## src/rtl/rtype_multicycle_ctrl.sv

```systemverilog
// Multi-cycle FETCH/DECODE/EXEC/WB sequencer for an R-type MIPS datapath.
// Drives imem/register-bank addresses, ALU control and write enable; counts retired instructions.
module rtype_multicycle_ctrl #(
    parameter int AW       = 8,
    parameter int PROG_LEN = 16
) (
    input  logic          clk_CPU,
    input  logic          rst_n,
    input  logic          start,
    output logic [AW-1:0] imem_addr,
    input  logic [31:0]   imem_data,
    input  logic          imem_valid,
    output logic [4:0]    rs_addr,
    output logic [4:0]    rt_addr,
    output logic [4:0]    rd_addr,
    output logic          rb_we,
    output logic [3:0]    alu_op,
    output logic          busy,
    output logic          halted,
    output logic          illegal,
    output logic [15:0]   instr_count
);

    typedef enum logic [2:0] {
        S_IDLE   = 3'd0,
        S_FETCH  = 3'd1,
        S_DECODE = 3'd2,
        S_EXEC   = 3'd3,
        S_WB     = 3'd4,
        S_HALT   = 3'd5
    } state_t;

    localparam logic [AW-1:0] LAST_PC = AW'(PROG_LEN - 1);

    // Returns {legal, alu_op}; legal only for opcode 0 with a supported funct.
    function automatic logic [4:0] decode_rtype(input logic [31:0] ir);
        logic [4:0] res;
        res = 5'b0_0000;
        if (ir[31:26] == 6'b00_0000) begin
            case (ir[5:0])
                6'b10_0000: res = 5'b1_0010;
                6'b10_0010: res = 5'b1_0110;
                6'b10_0100: res = 5'b1_0000;
                6'b10_0101: res = 5'b1_0001;
                6'b10_1010: res = 5'b1_0111;
                6'b10_0111: res = 5'b1_1100;
                default:    res = 5'b0_0000;
            endcase
        end else begin
            res = 5'b0_0000;
        end
        return res;
    endfunction

    state_t         state_q, state_d;
    logic [AW-1:0]  pc_q, pc_d;
    logic [31:0]    ir_q, ir_d;
    logic [3:0]     alu_op_q, alu_op_d;
    logic           rb_we_q, rb_we_d;
    logic           busy_q, busy_d;
    logic           halted_q, halted_d;
    logic           illegal_q, illegal_d;
    logic [15:0]    count_q, count_d;
    logic [4:0]     dec_s;

    // Next-state and next-output logic for the instruction sequencer.
    always_comb begin
        state_d   = state_q;
        pc_d      = pc_q;
        ir_d      = ir_q;
        alu_op_d  = 4'b0000;
        rb_we_d   = 1'b0;
        illegal_d = illegal_q;
        count_d   = count_q;
        dec_s     = decode_rtype(ir_q);

        case (state_q)
            S_IDLE, S_HALT: begin
                if (start) begin
                    state_d   = S_FETCH;
                    pc_d      = {AW{1'b0}};
                    illegal_d = 1'b0;
                    count_d   = 16'h0000;
                end else begin
                    state_d = state_q;
                end
            end
            S_FETCH: begin
                if (imem_valid) begin
                    ir_d    = imem_data;
                    state_d = S_DECODE;
                end else begin
                    state_d = S_FETCH;
                end
            end
            S_DECODE: begin
                if (dec_s[4]) begin
                    state_d  = S_EXEC;
                    alu_op_d = dec_s[3:0];
                end else begin
                    state_d   = S_HALT;
                    illegal_d = 1'b1;
                end
            end
            S_EXEC: begin
                state_d  = S_WB;
                alu_op_d = alu_op_q;
                // $zero is hard-wired, so a write to it is suppressed.
                rb_we_d  = (ir_q[15:11] != 5'd0);
            end
            S_WB: begin
                count_d = (count_q == 16'hFFFF) ? count_q : count_q + 16'd1;
                if (pc_q == LAST_PC) begin
                    state_d = S_HALT;
                end else begin
                    pc_d    = pc_q + {{(AW-1){1'b0}}, 1'b1};
                    state_d = S_FETCH;
                end
            end
            default: begin
                state_d = S_IDLE;
            end
        endcase

        busy_d   = (state_d == S_FETCH) || (state_d == S_DECODE) ||
                   (state_d == S_EXEC)  || (state_d == S_WB);
        halted_d = (state_d == S_HALT);
    end

    // State and output registers with synchronous active-low reset.
    always_ff @(posedge clk_CPU) begin
        if (!rst_n) begin
            state_q   <= S_IDLE;
            pc_q      <= {AW{1'b0}};
            ir_q      <= 32'h0000_0000;
            alu_op_q  <= 4'b0000;
            rb_we_q   <= 1'b0;
            busy_q    <= 1'b0;
            halted_q  <= 1'b0;
            illegal_q <= 1'b0;
            count_q   <= 16'h0000;
        end else begin
            state_q   <= state_d;
            pc_q      <= pc_d;
            ir_q      <= ir_d;
            alu_op_q  <= alu_op_d;
            rb_we_q   <= rb_we_d;
            busy_q    <= busy_d;
            halted_q  <= halted_d;
            illegal_q <= illegal_d;
            count_q   <= count_d;
        end
    end

    assign imem_addr   = pc_q;
    assign rs_addr     = ir_q[25:21];
    assign rt_addr     = ir_q[20:16];
    assign rd_addr     = ir_q[15:11];
    assign rb_we       = rb_we_q;
    assign alu_op      = alu_op_q;
    assign busy        = busy_q;
    assign halted      = halted_q;
    assign illegal     = illegal_q;
    assign instr_count = count_q;

endmodule

```

## config.mk

```make
export PLATFORM = ihp-sg13g2
export DESIGN_NAME = rtype_multicycle_ctrl
export DESIGN_NICKNAME = d
export VERILOG_FILES = /design/src/rtl/rtype_multicycle_ctrl.sv
export SDC_FILE = /design/constraint.sdc
export NUM_CORES = 1
export LEC_CHECK = 0
export ABC_AREA = 1
export BUFFER_PORTS_ARGS = -buffer_cell sg13g2_buf_1
export CORE_MARGIN = 22
export CORE_UTILIZATION = 30
export DETAILED_ROUTE_END_ITERATION = 8
export HOLD_SLACK_MARGIN = 0.1
export SYNTH_ARGS = -nofsm -noshare
export SYNTH_HDL_FRONTEND = slang
export SYNTH_SLANG_ARGS = --single-unit
```

## constraint.sdc

```tcl
create_clock -name clk_CPU -period 3.4 [get_ports clk_CPU]
set_clock_uncertainty 0.15 [all_clocks]
set_input_delay 0.34 -clock clk_CPU [delete_from_list [all_inputs] [get_ports clk_CPU]]
set_output_delay 0.34 -clock clk_CPU [all_outputs]
set_load 0.02 [all_outputs]
```

Yosys cells after proc, flatten, opt, wreduce, memory -nomap -nowiden
Cells that the tools add are included.

Register bits: 67. Bits in latches: 0. Memory bits (writable): 0. Bits in read-only memories: 0. Input bits: 36. Output and inout bits: 47. Word-level logic and storage cells: 65. Memories kept: 0.

Add/sub/neg operators: 2. Multiply operators: 0. Divide/modulo/power cells: 0. Order comparisons: 0. Equal/unequal tests: 22. Shift operators: 0. Mux-type cells: 18. Bitwise logic cells: 0. Reductions and logical operators: 14.

Operators with widths (number): equality test 6 bit (second input constant) (6); 2-to-1 mux 16 bit (2); one-hot mux 16 bit (2 select lines) (1); one-hot mux 5 bit (6 select lines) (1); adder 16 x 1 -> 16 bit (second input constant) (1); equality test 16 bit (second input constant) (1); 2-to-1 mux 8 bit (2); one-hot mux 8 bit (2 select lines) (1); one-hot mux 3 bit (5 select lines) (1); equality test 3 x 2 -> 1 bit (second input constant) (4); equality test 3 bit (second input constant) (4); 2-to-1 mux 3 bit (3); AND reduction 3 bit (3); adder 8 x 1 -> 8 bit (second input constant) (1); equality test 8 x 4 -> 1 bit (second input constant) (1); != test 2 bit (second input constant) (4); one-hot mux 4 bit (2 select lines) (1); equality test 3 x 1 -> 1 bit (second input constant) (2); logical NOT 6 bit (1); 2-to-1 mux 5 bit (1); nonzero test 5 bit (1); 2-to-1 mux 4 bit (1); AND reduction 2 bit (2); nonzero test 2 bit (2); 6 further kinds (9).

Logic depth before layout (Yosys ltp)
Gate-level depths: netlist of run 1.

Word-level depth: 9. Gate-level depth with buffers: 11. Gate-level depth less buffers: 11.

Worst setup path after synthesis of run 1
No wires, ideal clock.

Path type: reg-to-reg. Start point: reg count_q[1], in the netlist instr_count[1]. End point: reg count_q[9], in the netlist instr_count[9]. Library setup time: 126 ps. Arrival: 1327 ps. Required time: 3124 ps. Path slack: 1797 ps. Cell stages (with the launch flop): 12. Path buffers: 1. Period minus slack after synthesis: 1603 ps. Path through: dfrbpq_1 -> nand2_2 -> nor3_2 -> nand4_1 -> nor3_2 -> nand2_2 -> nor2_2 -> nand3_1 -> nand2_2 -> buf_8 -> nand2_2 -> a21oi_2.

Cells in the longest elaborated chain, start to end: 3. Elaborated cells on any way between the ends: 6. Those cells by class: add/sub (1); eq/ne (2); mux (2); reduce/logical (1).

Ends and longest elaborated chain: from (decl) (line 63) `logic [15:0] count_q, count_d;`; from (signal assigned) (line 151) `count_q <= count_d;`; adder 16 x 1 -> 16 bit / equality test 16 bit (equally long branches) (line 112) `count_d = (count_q == 16'hFFFF) ? count_q : count_q + 16'd1;`; 2-to-1 mux 16 bit / != test 2 bit (equally long branches); one-hot mux 16 bit (2 select lines) / AND reduction 3 bit (equally long branches).

Several ways; a longest one is shown, not always the timed one. The select of a mux whose other input is x is not followed. A chain may end at the register's enable or synchronous reset.

Worst setup path after layout of run 1
Start point: reg count_q[1], in the netlist instr_count[1]. End point: reg count_q[1], in the netlist instr_count[1].

Same word-level chain as after synthesis.

==> out/results.ini, run 1 <==
[worst_setup_path]
cp.arrival_ns=2.05
reg2reg_to=instr_count[1]
regToRegSetupSlack_ns=1.40
cpMaxStageDelayCell=nand4_1
cpPeakStageDelay_ns=0.25
crit_type=flip-flop to flip-flop
cp-start-kind=flip-flop
rr_worst_depth=11
cp_num_buf_inv=1
timing.rr.start=instr_count[1]
cp_cell_sequence=nand2_2, nor3_2, nand4_1, nor3_2, nand2_2, nor2_2, nand3_1, nand2_2, buf_1, nand2_1, a21oi_1
cp.required_ns=3.45
cp_common_cell=nand2_2
critPathCaptureType=flip-flop
cp_top_family=simple AND/OR/NAND/NOR gates
path_max_fanout=7

[sta]
fmax_mhz=500
tightestPinTransition_ns=0.562
fin_ws_ns=1.40
period_minus_slack_ns=2.00
hold_viol=0
slew_headroom=0.776
fin_setup_tns_ns=0
drv_fanout=1
rsz0062_at_grt=false
final.period_utilization=0.588
slew_violations=0
setup-violations-final=0

[route]
vias=2842
final_antenna_net_count=0
drt-total-wl_microns=12000
wl_per_cell_microns=21.8
firstDrtPassIters=4
drc=0
drt-initial-drc-count=138
viasPerCell=5.19

[clock_tree]
cts.reportedPaths.clkPinSlew_ns=0.03
cts_buffers=17
cts-root-buf=buf_4
clkLatencyLatePin_ns=0.33
clockBufferDepth=2
h-tree-depth=4
clock_sinks=62
cts_setup_buffers=0
cts_tree=built

[logic_synthesis]
synth_seq_cells=62
muxShareOfSynthArea=0
yosysWarnings=1
netlist_instances=374
synth-xor-area-share=0.00256
synthSimpleGateAreaFrac=0.198
synth_comb_area_leader=simple AND/OR/NAND/NOR gates
synth_area_sq_um=5670
synth_area_per_cell_sq_um=15.2
synthFlopType=dfrbpq_1
ys_seq_area_frac=0.536
yosysUniqueCellTypes=27
synth_compound_area_frac=0.160

[die]
die_w_microns=181
die-area_sq_um=32900
die_y_microns=181
core_area_sq_um=18700
io_pins=83
rows=36
tap_cells=0
start_util=0.303

[pwr]
vdd_drop_max_v=0.00213
powerDensity_nw_per_um2=232
p_leak_nw=735

[run_status]
status=finished, violations left
violations=fanout limit

[finish]
final_common_cell=buf_1
final_cells=548
nets=584
area_delta_synth_final_pct=30.9
post_route_cells_drive_above_1_share=0.0858
mostFrequentLayoutCells=buf_1 (96), inv_1 (64), dfrbpq_1 (62), tiehi (62), a21oi_1 (44)
diodes=0

[placement]
place_ws_ns=1.40
dp_hpwl_microns=9350
portBuffers=77
routabilityCongestion=0.543
place_inst=502

[global_route]
overflow=0
grt_max_degree=17
first_global_vias=2899
grt_pass1_wl_microns=18800
grt_usage=0.0501
antenna_found_initial=0

[hold_path]
hp-start=rst_n
whs_endpoint=imem_addr[0]
hold_depth=3
hold_path.class=input pin to flip-flop

[flow_run]
drv_cap=0

-- cell type report --
cell class | count | area [sq um]
timing repair buffer | 123 | 1140
fill | 1188 | 11300
multi-input combinational | 219 | 2040
inverter | 63 | 345
clock inverter | 2 | 10.9
sequential | 62 | 3040
clock buffer | 17 | 392
tie | 62 | 450
-- logic make-up after synthesis --
| logic type | Yosys count |
|---|---|
| AOI/OAI and AO/OA | 93 |
| DFF | 62 |
| other | 1 |
| xor gates and xnor gates | 1 |
| buffers and inverters | 92 |
| and+or+nand+nor | 125 |
-- worst register-to-register path, stage by stage, from the launching register on --
cell	delay, ns
dfrbpq_1	0.21
nand2_2	0.10
nor3_2	0.13
nand4_1	0.25
nor3_2	0.21
nand2_2	0.09
nor2_2	0.06
nand3_1	0.13
nand2_2	0.14
buf_1	0.22
nand2_1	0.09
a21oi_1	0.08
-- power breakdown --
group / total, mW / switching [mW] / internal [mW]
clock: 0.561 / 0.205 / 0.355
sequential: 1.03 / 0.00982 / 1.02
combinational: 0.128 / 0.0790 / 0.0492
total: 1.72 / 0.294 / 1.43
-- registers in the layout (all words and copies together) (netlist names) --
register and flops:
imem_addr 8, halted 1, rb_we 1, state_q 3
illegal 1, instr_count 16, ir_q 27, busy 1
alu_op 4
-- synth_stat cells (5+ instances only) --
cell type,instances,area [sq um]
nor3_1,14,127
o21ai_1,35,318
dfrbpq_1,62,3040
a21oi_1,44,399
buf_1,27,196
nor4_1,5,54.4
nand2_1,20,145
inv_1,62,337
nand3_1,16,145
nor2_1,30,218
nand2_2,13,142
nand2b_1,8,72.6
a21oi_2,9,131
-- worst max-delay path by stage --
stage | startpoint | cells after the start | slack, ns | to
after CTS | instr_count[1] | 11 | 1.38 | instr_count[1]
after floorplan | instr_count[1] | 11 | 1.80 | instr_count[9]
after global placement | instr_count[1] | 11 | 1.49 | instr_count[0]
final | instr_count[1] | 11 | 1.40 | instr_count[1]
after detailed placement | instr_count[1] | 11 | 1.40 | instr_count[1]
after global routing | instr_count[1] | 11 | 1.19 | instr_count[1]
-- per-layer routing --
metal / wire length [microns] / vias up / GRT usage
Metal1: - / 1552 / -
Metal2: 6550 / 1258 / 0.127
Metal3: 5260 / 32 / 0.0791
Metal4: 154 / 0 / 0
Metal5: 0 / - / 0
-- per-stage QoR --
stage	hold WS (ns)	instance area, sq um	power (mW)	util
2_1_floorplan	0.114	6110	1.12	-
3_3_place_gp	0.126	6570	1.15	0.352
3_5_place_dp	0.128	6570	1.15	0.352
4_1_cts	0.120	7420	1.74	0.397
5_1_grt	0.147	7420	1.79	0.397
6_report	0.117	7420	1.72	0.397
-- repair_timing --
item                      CTS  global route
gates resized for setup     0             0
hold buffers               27             0
hold endpoints to repair   27             0
No activity file was read; power rests on OpenSTA's default activity.
==> inputs of run 2 (changes only) <==
==> constraint.sdc (replaced) <==
create_clock -name clk_CPU -period 1.9 [get_ports clk_CPU]
set_clock_uncertainty 0.15 [all_clocks]
set_input_delay 0.19 -clock clk_CPU [delete_from_list [all_inputs] [get_ports clk_CPU]]
set_output_delay 0.19 -clock clk_CPU [all_outputs]
set_load 0.02 [all_outputs]
==> out/results.ini, run 2 (same netlist as run 1, synthesis figures left out) <==
[route]
drt-total-wl_microns=12200
vias=2845
viasPerCell=5.10
final_antenna_net_count=0
firstDrtPassIters=4
wl_per_cell_microns=21.8
drc=0
drt-initial-drc-count=86

[global_route]
first_global_vias=2946
grt_busiest_layer=Metal2
overflow=0
grt_use_metal3=0.0803
antenna_found_initial=0
use_metal4=0
grt_usage=0.0509
grt_use_metal2=0.129
grt_max_degree=17
grt_pass1_wl_microns=18900

[clock_tree]
clkLatencyLatePin_ns=0.33
cts_tree=built
cts_setup_buffers=0
hold_buffers=32
cts.reportedPaths.clkPinSlew_ns=0.03
cts_buffers=17
clock_sinks=62
h-tree-depth=4
cts-root-buf=buf_4
clockBufferDepth=2
cts_resized=0

[sta]
period_minus_slack_ns=1.76
slew_violations=0
slew_headroom=0.913
fmax_mhz=568
tightestPinTransition_ns=0.218
hold_viol=0
final.period_utilization=0.927
drv_fanout=1
rsz0062_at_grt=false
setup-violations-final=0
fin_setup_tns_ns=0

[flow_run]
drv_cap=0

[worst_setup_path]
rr_worst_depth=11
regToRegSetupSlack_ns=0.14
critPathCaptureType=flip-flop
cp-start-kind=flip-flop
path_max_fanout=7
timing.rr.start=instr_count[1]
reg2reg_to=instr_count[0]
crit_type=flip-flop to flip-flop
cp.required_ns=1.95
cp.arrival_ns=1.81

[hold_path]
whs_endpoint=state_q[2]
hold_depth=4
hold_path.class=input pin to flip-flop
hp-start=start

[placement]
place_inst=507
dp_hpwl_microns=9560
routabilityCongestion=0.547
portBuffers=77
placedInstanceArea_sq_um=6630

[pwr]
p_int_mw=2.57
power_mw=3.10
swShare=0.170
comb_power_share=0.080
seqPwrFrac=0.597
p_leak_nw=731
vdd_drop_max_v=0.00880
clock_power_share=0.323
powerDensity_nw_per_um2=410
p_sw_mw=0.527

[finish]
diodes=0
final_common_cell=buf_1
largest_register=ir_q
final_cells=558
fin_util=0.405
final_area_sq_um=7560
area_delta_synth_final_pct=33.4
nets=594
post_route_cells_drive_above_1_share=0.0896
mostFrequentLayoutCells=buf_1 (98), inv_1 (64), dfrbpq_1 (62), tiehi (62), a21oi_1 (44)
largest_register_ffs=27

[die]
rows=36
die_w_microns=181
core_area_sq_um=18700
tap_cells=0
io_pins=83
die_y_microns=181
start_util=0.303
die-area_sq_um=32900

[run_status]
status=finished, violations left
violations=fanout limit

==> run 2: how the worst max path moves through the flow <==
stage,from,end,slack [ns],cells after the start
5_1_grt,instr_count[1],instr_count[1],0.007,11
3_3_place_gp,instr_count[1],instr_count[1],0.21,11
3_5_place_dp,instr_count[1],instr_count[0],0.17,11
2_1_floorplan,instr_count[1],instr_count[9],0.30,11
4_1_cts,instr_count[1],instr_count[0],0.15,11
6_report,instr_count[1],instr_count[0],0.14,11
==> run 2: power groups by stage <==
stage / combinational, mW / clock (mW) / sequential (mW)
6_report: 0.247 / 1.00 / 1.85
5_1_grt: 0.274 / 1.10 / 1.85
4_1_cts: 0.247 / 1.04 / 1.85
3_5_place_dp: 0.203 / 0 / 1.87
3_3_place_gp: 0.198 / 0 / 1.87
2_1_floorplan: 0.140 / 0 / 1.86
==> run 2: cell type report <==
type	count	area (sq um)
repair buffers	133	1280
tie cells	62	450
clock buffers	17	392
flip-flops and latches	62	3040
clock inverters	2	10.9
multi-input cells	219	2040
fillers	1173	11100
inverters	63	345
==> run 2: worst max-delay path, stage by stage, from the launching register on <==
cell and delay, ns:
dfrbpq_1 0.22, nand2_2 0.10, nor3_2 0.13, nand4_1 0.17, nor3_2 0.20, nand2_2 0.09, nor2_2 0.05, nand3_1 0.14
nand2_2 0.15, buf_8 0.12, nand2_1 0.05, a21oi_1 0.07
==> run 2: routing by layer <==
metal	wire length [microns]	vias to the layer above
Metal5	0	-
Metal4	129	0
Metal3	5310	44
Metal2	6730	1237
Metal1	-	1564
==> run 2: through the flow <==
stage          hold slack, ns  setup slack (ns)
6_report                0.119             0.139
5_1_grt                 0.120           0.00681
4_1_cts                 0.105             0.152
3_5_place_dp            0.130             0.167
3_3_place_gp            0.124             0.211
2_1_floorplan           0.114             0.297
